--- src/rtl/mult_arbiter.sv ---
// Round-robin front end that shares one sequential multiplier among N_REQ clients.
// It grants one client, issues a Start pulse, waits out the Ready handshake, and returns the product with a done pulse.
module mult_arbiter #(
    parameter int DP_WIDTH = 5,
    parameter int N_REQ    = 4
) (
    input  logic                      clock,
    input  logic                      reset_b,
    input  logic [N_REQ-1:0]          req,
    input  logic [N_REQ*DP_WIDTH-1:0] req_mcand,
    input  logic [N_REQ*DP_WIDTH-1:0] req_mplier,
    output logic [N_REQ-1:0]          grant,
    output logic [N_REQ-1:0]          done,
    output logic [2*DP_WIDTH-1:0]     result,
    output logic                      busy,
    output logic                      mult_start,
    output logic [DP_WIDTH-1:0]       mult_mcand,
    output logic [DP_WIDTH-1:0]       mult_mplier,
    input  logic [2*DP_WIDTH-1:0]     mult_product,
    input  logic                      mult_ready
);

    localparam int PTR_W = (N_REQ > 1) ? $clog2(N_REQ) : 1;

    typedef enum logic [2:0] {IDLE, ISSUE, WAIT_BUSY, WAIT_DONE, DONE} state_t;

    state_t                          state;
    logic [PTR_W-1:0]                rr_ptr;
    logic [PTR_W-1:0]                win_idx;
    logic [PTR_W-1:0]                hi_idx;
    logic [PTR_W-1:0]                nxt_ptr;
    logic                            win_vld;
    logic                            hi_vld;
    logic [N_REQ-1:0][DP_WIDTH-1:0]  mcand_v;
    logic [N_REQ-1:0][DP_WIDTH-1:0]  mplier_v;

    assign mcand_v  = req_mcand;
    assign mplier_v = req_mplier;

    // Wrapping scan: lowest requester at or above rr_ptr wins; otherwise the lowest requester overall.
    always_comb begin
        win_vld = 1'b0;
        win_idx = '0;
        hi_vld  = 1'b0;
        hi_idx  = '0;
        for (int i = N_REQ - 1; i >= 0; i--) begin
            if (req[i]) begin
                win_vld = 1'b1;
                win_idx = PTR_W'(i);
            end
            if (req[i] && (PTR_W'(i) >= rr_ptr)) begin
                hi_vld = 1'b1;
                hi_idx = PTR_W'(i);
            end
        end
        if (hi_vld)
            win_idx = hi_idx;
    end

    assign nxt_ptr = (win_idx == PTR_W'(N_REQ - 1)) ? '0 : win_idx + 1'b1;

    always_ff @(posedge clock or negedge reset_b) begin
        if (!reset_b) begin
            state       <= IDLE;
            grant       <= '0;
            done        <= '0;
            result      <= '0;
            busy        <= 1'b0;
            mult_start  <= 1'b0;
            mult_mcand  <= '0;
            mult_mplier <= '0;
            rr_ptr      <= '0;
        end else begin
            case (state)
                IDLE: begin
                    if (mult_ready && win_vld) begin
                        grant       <= N_REQ'(1) << win_idx;
                        mult_mcand  <= mcand_v[win_idx];
                        mult_mplier <= mplier_v[win_idx];
                        rr_ptr      <= nxt_ptr;
                        busy        <= 1'b1;
                        state       <= ISSUE;
                    end
                end
                ISSUE: begin
                    mult_start <= 1'b1;
                    state      <= WAIT_BUSY;
                end
                // Ready is still high while Start is being sampled, so wait for it to fall.
                WAIT_BUSY: begin
                    mult_start <= 1'b0;
                    if (!mult_ready)
                        state <= WAIT_DONE;
                end
                WAIT_DONE: begin
                    if (mult_ready) begin
                        result <= mult_product;
                        done   <= grant;
                        state  <= DONE;
                    end
                end
                DONE: begin
                    grant <= '0;
                    done  <= '0;
                    busy  <= 1'b0;
                    state <= IDLE;
                end
                default: state <= IDLE;
            endcase
        end
    end

endmodule
--- config.mk ---
export PLATFORM = asap7
export DESIGN_NAME = mult_arbiter
export DESIGN_NICKNAME = d
export VERILOG_FILES = /design/src/rtl/mult_arbiter.sv
export SDC_FILE = /design/constraint.sdc
export NUM_CORES = 1
export LEC_CHECK = 0
export CAP_MARGIN = 20
export CORE_MARGIN = 1
export CORE_UTILIZATION = 54
export CORNER = WC
export DETAILED_ROUTE_END_ITERATION = 8
export DONT_BUFFER_PORTS = 1
export MAX_ROUTING_LAYER = M5
export PLACE_DENSITY = 0.78
export SLEW_MARGIN = 20
export SYNTH_ARGS = -nofsm -noshare
export SYNTH_HDL_FRONTEND = slang
export SYNTH_SLANG_ARGS = --single-unit
--- constraint.sdc ---
# times in ps, capacitances in fF
create_clock -name clock -period 520 [get_ports clock]
set_input_delay 104 -clock clock [delete_from_list [all_inputs] [get_ports clock]]
set_output_delay 104 -clock clock [all_outputs]
set_load 10 [all_outputs]
# ---- Word level (Yosys, flattened, before mapping)
# Cells that the tools add are included.
# W data, S select, Z words.
dict set report totals {
  register_bits 35
  input_bits 57
  out_inout_bits 30
}
dict set report classes {
  add_sub_neg 1
  n_lt_le_gt_ge 4
  eq_ne 8
  n_shift 1
  muxes 31
  reduce_logical 13
}
# operator n
set op_table {}
lappend op_table {{$bmux W5 S2} 2}
lappend op_table {{$mux W2} 9}
lappend op_table {{$pmux W4 S2} 2}
lappend op_table {{$pmux W3 S4} 1}
lappend op_table {{$mux W5} 2}
lappend op_table {{$mux W3} 3}
lappend op_table {{$mux W1} 8}
lappend op_table {{$mux W4} 2}
lappend op_table {{$reduce_and A2 Y1} 4}
lappend op_table {{$eq A3 B2 Y1 const B} 2}
lappend op_table {{$ne A2 B2 Y1 const B} 3}
lappend op_table {{$reduce_bool A2 Y1} 3}
lappend op_table {{$ge A1 B2 Y1 const A} 2}
lappend op_table {{$logic_and A1 B1 Y1} 4}
lappend op_table {{$pmux W1 S2} 2}
lappend op_table {{$shl A1 B2 Y4 const A} 1}
lappend op_table {{$eq A3 B1 Y1 const B} 1}
lappend op_table {{$eq A3 B3 Y1 const B} 1}
lappend op_table {{$logic_not A3 Y1} 1}
lappend op_table {{$lt A2 B3 Y1 const B} 1}
lappend op_table {{$reduce_and A3 Y1} 1}
lappend op_table {{$add A2 B1 Y2 const B} 1}
lappend op_table {{$eq A2 B2 Y1 const B} 1}
lappend op_table {{$ge A2 B2 Y1 const A} 1}

# ---- Logic depth before layout (Yosys ltp)
# Gate-level depths: netlist of the first run.
dict set report logic_depth {
  word_depth 9
  mapped_depth 8
}

# ---- Worst setup path after synthesis of the first run
# Ideal clock, no wire load.
dict set report synth_path {
  path_type {input to register}
  from {input port req[0]}
  to {register mult_mcand[0]}
  arrival_time_ps 360.7
  setup_slack_ps 119.9
  path_stages 7
  n_path_buf 2
  cell_sequence {BUFx3 AND2x2 OA21x2 OR3x1 BUFx3 OA222x2 AOI22x1}
}
dict set report synth_between {
  elab_chain_cells 5
  elab_cells_between_ends 10
  classes_between {7 x mux; 3 x reduce/logical}
}
# item line_no
set synth_lines {}
lappend synth_lines {{start, declared} 9} ;# input logic [N_REQ-1:0] req,
lappend synth_lines {{$logic_and A1 B1 Y1} 51} ;# if (req[i] && (PTR_W'(i) >= rr_ptr)) begin
lappend synth_lines {{$mux W2 or $mux W1 (tied branches)} 51}
lappend synth_lines {{$mux W2} 56} ;# if (hi_vld)
lappend synth_lines {{$bmux W5 S2} 78} ;# mult_mcand <= mcand_v[win_idx];
lappend synth_lines {{$mux W5 (implied by the code)} 78}
lappend synth_lines {{end signal, assigned} 78}
lappend synth_lines {{end, declared} 17} ;# output logic [DP_WIDTH-1:0] mult_mcand,
# Parallel ways exist; a longest one is shown, timed or not. The select of a mux whose other input is x is not followed.
# A chain may end at the register's enable or synchronous reset.

# ---- Worst setup path after layout of the first run
dict set report layout_path {
  from {register rr_ptr[1]}
  to {register mult_mplier[2]}
}
dict set report layout_between {
  elab_chain_cells 8
  elab_cells_between_ends 15
  classes_between {3 x order compare; 9 x mux; 3 x reduce/logical}
}
# item line_no
set layout_lines {}
lappend layout_lines {{start, declared} 28} ;# logic [PTR_W-1:0] rr_ptr;
lappend layout_lines {{start signal, assigned} 80} ;# rr_ptr <= nxt_ptr;
lappend layout_lines {{$ge A2 B2 Y1} 51}
lappend layout_lines {{$logic_and A1 B1 Y1} 51}
lappend layout_lines {{$mux W2 or $mux W1 (tied branches) (3 in a row)} 51}
lappend layout_lines {{$mux W2 *} 56}
lappend layout_lines {{$bmux W5 S2 *} 79} ;# mult_mplier <= mplier_v[win_idx];
lappend layout_lines {{$mux W5 (implied by the code) *} 79}
lappend layout_lines {{end signal, assigned} 79}
lappend layout_lines {{end, declared} 18} ;# output logic [DP_WIDTH-1:0] mult_mplier,
# Mark *: on every way between the ends. The rest lies on a longest branch, timed or not. The select of a mux whose other input is x is not followed.

==> flow_metrics.py, run 1 <==
metrics = {
    "critical_path": {
        "cp_slowest_cell": "DFFASRHQNx1",
        "endpoint_kind": "register",
        "cp-start-kind": "register",
        "critPathMaxFanout": 11,
        "crit_chain": "AND2x2 > OA21x2 > OR3x1 > OA222x2 > AOI22x1",
        "crit_type": "register to register",
        "arrival_ps": 474,
        "crit_required_ps": 562,
        "cp_slowest_stage_delay_ps": 131,
    },
    "final_layout": {
        "final_area_um2": 32.1,
        "fin_util": 0.599,
        "diodes": 0,
        "area_growth_pct": 8.81,
        "drive_gt1_frac": 0.180,
        "num-fill-cells": 312,
        "layout.cells.non_filler": 304,
        "layout.nets": 306,
    },
    "global_routing": {
        "grt_pass1_wl_um": 886,
        "grt_pass1_vias": 1953,
        "grt-ovfl-total": 0,
        "grt_max_degree": 36,
        "grt_usage": 0.102,
    },
    "clocking": {
        "tritoncts": "done",
        "cts-root-buf": "BUFx2",
        "clk_latency_ps": 77,
        "htreeDepth": 2,
        "cts.path.max_buffers": 2,
        "cts_inserted_buffers": 5,
        "post-cts-setup-buffers": 0,
        "cts_sinks": 35,
        "clkTransAtPathRegs_ps": 52,
    },
    "timing": {
        "slew_viol_final": 0,
        "finalCriticalPeriod_ps": 432,
        "tightest_slew_ps": 229,
        "grt_setup_unrepaired": "no",
        "finalHoldViolCount": 0,
        "max_slew_margin": 0.285,
        "fin_setup_tns_ps": 0,
        "fmax_mhz": 2310,
        "fin_crit_sh": 0.831,
        "finalSetupViolations": 0,
        "clock_skew_ps": 8.37,
    },
    "pwr": {
        "clock_power_share": 0.106,
        "p_leak_nw": 268,
        "vdd_ir_drop_max_uv": 1960,
        "share_seq_of_total_power": 0.341,
        "internal_power_w": 0.000174,
        "power.switching_fraction": 0.532,
        "p_sw_w": 0.000197,
        "p_per_area_nw_per_um2": 11600,
        "power_w": 0.000371,
        "p_comb_frac": 0.553,
    },
    "route": {
        "drtIter0Drc": 48,
        "drc": 0,
        "vias": 2028,
        "wl_per_cell_um": 1.81,
        "dr.pass1.iters": 4,
        "via_per_inst": 6.67,
        "ant_nets": 0,
        "wl_um": 549,
    },
    "run_status": {
        "status": "completed",
    },
    "floorplan": {
        "rows": 27,
        "coreArea_um2": 53.5,
        "die_y_um": 9.39,
        "start_util": 0.550,
        "dieArea_um2": 88.1,
        "num_io_pins": 87,
        "dieWidth_um": 9.39,
    },
    "logic_synthesis": {
        "synth_cells": 218,
        "ys_ff_latch": 35,
        "synth.distinct_cells": 28,
        "synth_top_area_share": 0.450,
        "yosys_warnings": 1,
        "ys.flop_type": "DFFASRHQNx1",
        "yosysMostFrequentCell": "INVx1",
        "syn_avg_cell_area_um2": 0.135,
        "yosys-top-cells-count": "66 x INVx1, 35 x DFFASRHQNx1, 18 x AO21x1, 12 x AND2x2, 12 x AOI21x1",
        "yosysSeqAreaShare": 0.450,
        "synth_top_area_cell": "DFFASRHQNx1",
        "synth-async-reset-ratio": 1.00,
        "yosys-top-cells-area": "DFFASRHQNx1 45%, INVx1 9.8%, OA222x2 5.9%",
        "syn_area_um2": 29.5,
    },
    "placed_design": {
        "portBuffers": 0,
        "dpl_cell_area_um2": 31.2,
        "dp_cells": 295,
        "hpwlAfterDp_um": 414,
        "gp_congestion": 0.557,
    },
    "worst_hold_path": {
        "hold_class": "input pin to register",
    },
    "run": {
        "cap_violations": 0,
    },
}
## metal layers
layer,wire length (um),GRT usage,vias up,share of wire
M7,0,-,-,0
M6,0,-,0,0
M5,70,0.0638,0,0.13
M4,61,0.0321,72,0.11
M3,233,0.140,155,0.42
M2,184,0.156,1069,0.34
M1,-,-,732,-
## critical path, delay by kind of cell (launching register included)
family / cells / cell delay, ps
simple gates: 2 / 138
flops: 1 / 131
compound gates: 3 / 127
## worst paths after layout
path	from	slack (ps)	endpoint	depth (start not counted)
setup / recovery	rr_ptr[1]$_DFFE_PN0P_	88	mult_mplier[2]$_DFFE_PN0P_	5
hold / removal	req_mplier[4]	26	mult_mplier[4]$_DFFE_PN0P_	2
setup reg to reg	rr_ptr[1]$_DFFE_PN0P_	88	mult_mplier[2]$_DFFE_PN0P_	5
hold reg to reg	busy$_DFFE_PN0P_	82	busy$_DFFE_PN0P_	1
max in group asynchronous	reset_b	400	mult_mplier[1]$_DFFE_PN0P_	1
min in group asynchronous	reset_b	62	result[8]$_DFFE_PN0P_	1
## per-stage QoR
step | worst slack (ps) | hold WS (ps)
floorplan | 120 | 75.8
global placement | 101 | 76.5
detailed placement | 98.7 | 76.4
CTS | 86.9 | 24.4
global route | 74.6 | 20.0
finish | 87.9 | 26.3
## state kept, by name, summed over array words and instances, names as in the netlist
signal       count
rr_ptr           2
mult_mplier      5
grant            4
mult_start       1
busy             1
done             4
result          10
state            3
mult_mcand       5
## final cells by class
cell class | count | area [um2] | share of cell area
Tie cell | 35 | 1.53 | 0.0477
Multi-Input combinational cell | 101 | 11.6 | 0.362
Sequential cell | 35 | 13.3 | 0.414
Clock inverter | 1 | 0.0875 | 0.00273
Clock buffer | 7 | 0.714 | 0.0223
Tap cell | 54 | 1.57 | 0.0491
Timing Repair Buffer | 3 | 0.262 | 0.00819
Inverter | 68 | 3.00 | 0.0937
## power by group through the flow
stage | sequential (W) | combinational [W] | clock, W
finish | 0.000126 | 0.000205 | 0.0000393
CTS | 0.000127 | 0.000206 | 0.0000401
global placement | 0.000128 | 0.000203 | 0
detailed placement | 0.000129 | 0.000205 | 0
floorplan | 0.000124 | 0.000206 | 0
global route | 0.000129 | 0.000213 | 0.0000416
## timing repair
action                    CTS  global route
gates resized for setup     0             0
hold buffers                1             0
hold endpoints to repair   35             0
## layout by cell type, fill, tap and decap left out, types with 2 or more instances in the layout
master        n
AND3x1        2
AOI22x1      10
OR3x1         2
OA21x2        6
INVx2         2
NAND2x1       6
AND2x2       12
OA222x2      10
AOI21x1      12
NOR2x1        2
TIEHIx1      35
AO21x1       18
INVx1        66
DFFASRHQNx1  35
BUFx2         7
OR4x1         2
OAI21x1       3
OAI22x1       8
BUFx8         2
OR2x2         2
## logic make-up after synthesis
logic type / synth area share
buffers and inverters: 0.154
AO/OA/AOI/OAI: 0.296
flip-flops: 0.450
AND/OR/NAND/NOR: 0.0985
other: 0.00148
Power figures use the tool's default switching activity.
==> run 2, diff against run 1 <==
==> constraint.sdc (replaced) <==
# times in ps, capacitances in fF
create_clock -name clock -period 420 [get_ports clock]
set_input_delay 84 -clock clock [delete_from_list [all_inputs] [get_ports clock]]
set_output_delay 84 -clock clock [all_outputs]
set_load 10 [all_outputs]
==> flow_metrics.py, run 2 (synthesis results as in run 1) <==
metrics = {
    "placed_design": {
        "dpl_worst_slack_ps": 16.4,
        "gp_congestion": 0.557,
        "portBuffers": 0,
        "dp_cells": 301,
        "hpwlAfterDp_um": 428,
        "dpl_cell_area_um2": 31.7,
    },
    "critical_path": {
        "crit_type": "register to register",
        "critPathTopFamily": "compound AO/OA/AOI/OAI gates",
        "crit_chain": "INVx1 > AO21x1 > AO221x1 > OA222x2 > AOI22x1",
        "endpoint_kind": "register",
        "arrival_ps": 451,
        "cp-start-kind": "register",
        "cp_slowest_stage_delay_ps": 113,
        "crit_buf_inv": 1,
        "crit_required_ps": 464,
        "cp_slowest_cell": "DFFASRHQNx1",
        "critPathMaxFanout": 12,
    },
    "global_routing": {
        "grtUsagem4": 0.0279,
        "top_usage_layer": "M2",
        "grt_usage": 0.104,
        "grt_max_degree": 36,
        "grt_pass1_vias": 2041,
        "grt-ovfl-total": 0,
        "grt_pass1_wl_um": 897,
        "use_m3": 0.142,
        "globalRoutem2Util": 0.159,
    },
    "pwr": {
        "vdd_ir_drop_max_uv": 2490,
        "p_sw_w": 0.000246,
        "p_comb_frac": 0.564,
        "share_seq_of_total_power": 0.328,
        "power.switching_fraction": 0.526,
        "p_per_area_nw_per_um2": 14300,
        "power_w": 0.000467,
        "clock_power_share": 0.107,
        "internal_power_w": 0.000221,
        "p_leak_nw": 278,
    },
    "timing": {
        "tightest_slew_ps": 230,
        "fmax_mhz": 2460,
        "setup_slack_ps": 13.2,
        "finalHoldViolCount": 0,
        "finalCriticalPeriod_ps": 407,
        "fin_setup_tns_ps": 0,
        "slew_viol_final": 0,
        "fin_crit_sh": 0.968,
        "max_slew_margin": 0.281,
        "finalSetupViolations": 0,
        "clock_skew_ps": 6.58,
        "grt_setup_unrepaired": "no",
    },
    "route": {
        "wl_m4_um": 62,
        "vias": 2029,
        "wl_m3_um": 240,
        "via_per_inst": 6.55,
        "wl_per_cell_um": 1.80,
        "wl_um": 559,
        "dr.pass1.iters": 4,
        "drc": 0,
        "drtIter0Drc": 76,
        "ant_nets": 0,
        "wl_m2_um": 181,
    },
    "floorplan": {
        "die_y_um": 9.39,
        "rows": 27,
        "num_io_pins": 87,
        "coreArea_um2": 53.5,
        "dieWidth_um": 9.39,
        "dieArea_um2": 88.1,
        "start_util": 0.550,
    },
    "worst_hold_path": {
        "hold_class": "input pin to register",
    },
    "final_layout": {
        "layout.cells.non_filler": 310,
        "diodes": 0,
        "drive_gt1_frac": 0.203,
        "largest_reg_flops": 10,
        "final_area_um2": 32.6,
        "layout.nets": 312,
        "final-seq-area_um2": 13.3,
        "area_growth_pct": 10.5,
        "final_common_cell": "INVx1",
        "multi_input_comb_area_um2": 11.6,
        "top_regs": "result (10), mult_mcand (5), mult_mplier (5)",
        "num-fill-cells": 309,
        "max_flop_register": "result",
        "final_cell_mix": "66 x INVx1, 35 x DFFASRHQNx1, 35 x TIEHIx1",
    },
    "run_status": {
        "status": "completed",
    },
    "clocking": {
        "cts_sinks": 35,
        "clk_latency_ps": 76,
        "clkTransAtPathRegs_ps": 52,
        "cts.path.max_buffers": 2,
        "cts-root-buf": "BUFx2",
        "htreeDepth": 2,
        "tritoncts": "done",
        "cts_inserted_buffers": 5,
    },
    "run": {
        "cap_violations": 0,
    },
}
[run 2: changes by cell type in the layout (fill, tap and decap cells not counted)]
cell	before	now
INVx3	0	1
BUFx3	0	1
BUFx8	2	1
OR3x2	1	2
OR3x1	2	1
BUFx6f	0	1
INVx4	1	0
BUFx5	1	0
BUFx2	7	12
BUFx10	0	1
[run 2: metrics by stage]
| step | hold WS [ps] | utilization |
|---|---|---|
| 6_report | 6.62 | 0.608 |
| 5_1_grt | 1.51 | 0.608 |
| 4_1_cts | 5.53 | 0.608 |
| 3_5_place_dp | 56.6 | 0.592 |
| 3_3_place_gp | 56.5 | 0.592 |
| 2_1_floorplan | 55.8 | - |
[run 2: what timing repair did]
item                                    4_1_cts  5_1_grt
resized for setup                             0        1
endpoints found under the setup margin        0        1
hold endpoints to repair                     35        0
hold buffers                                  1        0
setup buffers                                 0        0
[run 2: area by class of cell]
class                           count  area share
Clock buffer                        7      0.0228
Clock inverter                      1     0.00224
Inverter                           68      0.0922
Multi-Input combinational cell    101       0.357
Sequential cell                    35       0.407
Tap cell                           54      0.0483
Tie cell                           35      0.0470
Timing Repair Buffer                9      0.0228
[run 2: worst paths after layout]
| kind | from | to | slack (ps) | depth (start not counted) |
|---|---|---|---|---|
| max | rr_ptr[1]$_DFFE_PN0P_ | mult_mplier[1]$_DFFE_PN0P_ | 13 | 5 |
| max reg2reg | rr_ptr[1]$_DFFE_PN0P_ | mult_mplier[1]$_DFFE_PN0P_ | 13 | 5 |
| min reg2reg | busy$_DFFE_PN0P_ | busy$_DFFE_PN0P_ | 82 | 1 |
| min | req_mplier[4] | mult_mplier[4]$_DFFE_PN0P_ | 7 | 2 |
| max in group asynchronous | reset_b | grant[0]$_DFFE_PN0P_ | 323 | 1 |
| min in group asynchronous | reset_b | busy$_DFFE_PN0P_ | 46 | 1 |
[run 2: power groups by stage]
| stage | sequential [W] | clock (W) | combinational, W |
|---|---|---|---|
| 2_1_floorplan | 0.000153 | 0 | 0.000254 |
| 3_3_place_gp | 0.000155 | 0 | 0.000261 |
| 3_5_place_dp | 0.000156 | 0 | 0.000263 |
| 4_1_cts | 0.000154 | 0.0000504 | 0.000265 |
| 5_1_grt | 0.000156 | 0.0000525 | 0.000273 |
| 6_report | 0.000153 | 0.0000500 | 0.000264 |
[run 2: metal layers]
metal  share of wire  vias up
M6                 0        0
M4              0.11       73
M2              0.32     1059
M1                 -      744
M7                 0        -
M5              0.13        0
M3              0.43      153
==> run 3, diff against run 2 <==
--- a/config.mk
+++ b/config.mk
@@ -7,12 +7,11 @@
 export LEC_CHECK = 0
 export CAP_MARGIN = 20
 export CORE_MARGIN = 1
-export CORE_UTILIZATION = 54
+export CORE_UTILIZATION = 57
 export CORNER = WC
 export DETAILED_ROUTE_END_ITERATION = 8
 export DONT_BUFFER_PORTS = 1
-export MAX_ROUTING_LAYER = M5
-export PLACE_DENSITY = 0.78
+export PLACE_DENSITY = 0.81
 export SLEW_MARGIN = 20
 export SYNTH_ARGS = -nofsm -noshare
 export SYNTH_HDL_FRONTEND = slang
==> flow_metrics.py, run 3 (synthesis results as in run 1) <==
metrics = {
    "run_status": {
        "status": "completed",
    },
    "route": {
        "ant_nets": 0,
        "drc": 0,
        "dr.pass1.iters": 4,
        "wl_m4_um": 65,
        "via_per_inst": 6.58,
        "drtIter0Drc": 26,
        "wl_m2_um": 167,
        "wl_um": 538,
        "wl_m3_um": 235,
        "wl_per_cell_um": 1.74,
        "vias": 2034,
    },
    "timing": {
        "max_slew_margin": 0.288,
        "finalHoldViolCount": 0,
        "tightest_slew_ps": 228,
        "grt_setup_unrepaired": "no",
        "clock_skew_ps": 8.22,
        "finalCriticalPeriod_ps": 404,
        "fmax_mhz": 2480,
        "finalSetupViolations": 0,
        "fin_setup_tns_ps": 0,
        "slew_viol_final": 0,
        "fin_crit_sh": 0.962,
        "whs_ps": 6.32,
    },
    "final_layout": {
        "max_flop_register": "result",
        "layout.nets": 313,
        "diodes": 0,
        "top_regs": "result (10), mult_mcand (5), mult_mplier (5)",
        "final_cell_mix": "66 x INVx1, 35 x DFFASRHQNx1, 35 x TIEHIx1",
        "largest_reg_flops": 10,
        "fin_util": 0.650,
        "final_area_um2": 32.5,
        "drive_gt1_frac": 0.202,
        "area_growth_pct": 10.4,
        "final_common_cell": "INVx1",
    },
    "worst_hold_path": {
        "hold_end": "mult_mplier[0]$_DFFE_PN0P_",
        "hold_start": "req_mplier[0]",
        "hold_class": "input pin to register",
        "hold_path_depth": 2,
    },
    "critical_path": {
        "ff2ff_path_depth": 5,
        "r2r-start": "rr_ptr[1]$_DFFE_PN0P_",
        "endpoint_kind": "register",
        "arrival_ps": 447,
        "rr_endpoint": "mult_mplier[3]$_DFFE_PN0P_",
        "cp-start-kind": "register",
        "critPathLaunch": "rr_ptr[1]$_DFFE_PN0P_",
        "timing.reg2reg.setup_slack_ps": 16,
        "cp_slowest_stage_delay_ps": 113,
        "cp_slowest_cell": "DFFASRHQNx1",
        "crit_required_ps": 463,
        "critPathMaxFanout": 11,
        "crit_type": "register to register",
        "crit_chain": "AND2x2 > OA21x2 > OR3x1 > OA222x2 > AOI22x1",
    },
    "clocking": {
        "post-cts-setup-buffers": 0,
        "cts_inserted_buffers": 5,
        "tritoncts": "done",
        "holdBufCountCts": 1,
        "cts-root-buf": "BUFx2",
        "cts.path.max_buffers": 2,
        "clk_latency_ps": 77,
        "cts_sinks": 35,
        "cts_resized": 0,
        "clkTransAtPathRegs_ps": 52,
        "htreeDepth": 2,
    },
    "global_routing": {
        "grt_max_degree": 36,
        "grt-ovfl-total": 0,
        "grt_usage": 0.0787,
        "grt_pass1_wl_um": 861,
        "grt_pass1_vias": 1934,
    },
    "pwr": {
        "vdd_ir_drop_max_uv": 2750,
        "p_leak_nw": 278,
        "power_w": 0.000466,
        "p_per_area_nw_per_um2": 14300,
    },
    "floorplan": {
        "num_io_pins": 87,
        "start_util": 0.589,
        "dieArea_um2": 84.4,
        "die_y_um": 9.19,
        "rows": 26,
        "dieWidth_um": 9.19,
        "coreArea_um2": 50.0,
    },
    "run": {
        "cap_violations": 0,
    },
    "placed_design": {
        "gp_congestion": 0.506,
        "portBuffers": 0,
        "dpl_cell_area_um2": 31.6,
        "hpwlAfterDp_um": 420,
    },
}
run 3: cell types whose count changed in the layout (fill, tap and decap cells not counted), sizes merged:
cell | before | now
BUF | 16 | 17
run 3: critical path: cells and delay by family, from the launching register on:
kind             cells  cell delay (ps)
AO/OA/AOI/OAI        3              126
flip-flops           1              113
AND/OR/NAND/NOR      2              128
run 3: where the power goes:
part / switching [W] / internal [W]
sequential: 0.0000274 / 0.000127
clock: 0.0000255 / 0.0000244
combinational: 0.000192 / 0.0000694
run 3: how the worst max path moves through the flow:
stage	end	slack (ps)	cells past startpoint
after floorplan	mult_mcand[0]$_DFFE_PN0P_	26	6
after global routing	mult_mplier[3]$_DFFE_PN0P_	6	5
after detailed placement	mult_mplier[2]$_DFFE_PN0P_	27	5
after CTS	mult_mplier[2]$_DFFE_PN0P_	14	5
final	mult_mplier[3]$_DFFE_PN0P_	16	5
after global placement	mult_mcand[2]$_DFFE_PN0P_	29	5
run 3: per-stage QoR:
step           setup slack (ps)  std cells
2_1_floorplan              26.1        252
3_3_place_gp               28.9        300
3_5_place_dp               26.8        300
4_1_cts                    13.8        309
5_1_grt                    5.78        309
6_report                   16.0        309
run 3: layout make-up:
class,count,area (um2)
Multi-Input combinational cell,101,11.6
Clock inverter,1,0.0729
Sequential cell,35,13.3
Tie cell,35,1.53
Tap cell,52,1.52
Fill cell,288,17.5
Timing Repair Buffer,10,0.773
Inverter,68,3.00
Clock buffer,7,0.744
run 3: metal layers:
layer / global-route usage / part of all wire / vias up
M5: 0.0621 / 0.13 / 2
M6: 0 / 0 / 0
M3: 0.141 / 0.44 / 181
M7: 0 / 0 / -
M4: 0.0283 / 0.12 / 75
M2: 0.161 / 0.31 / 1030
M1: - / - / 746
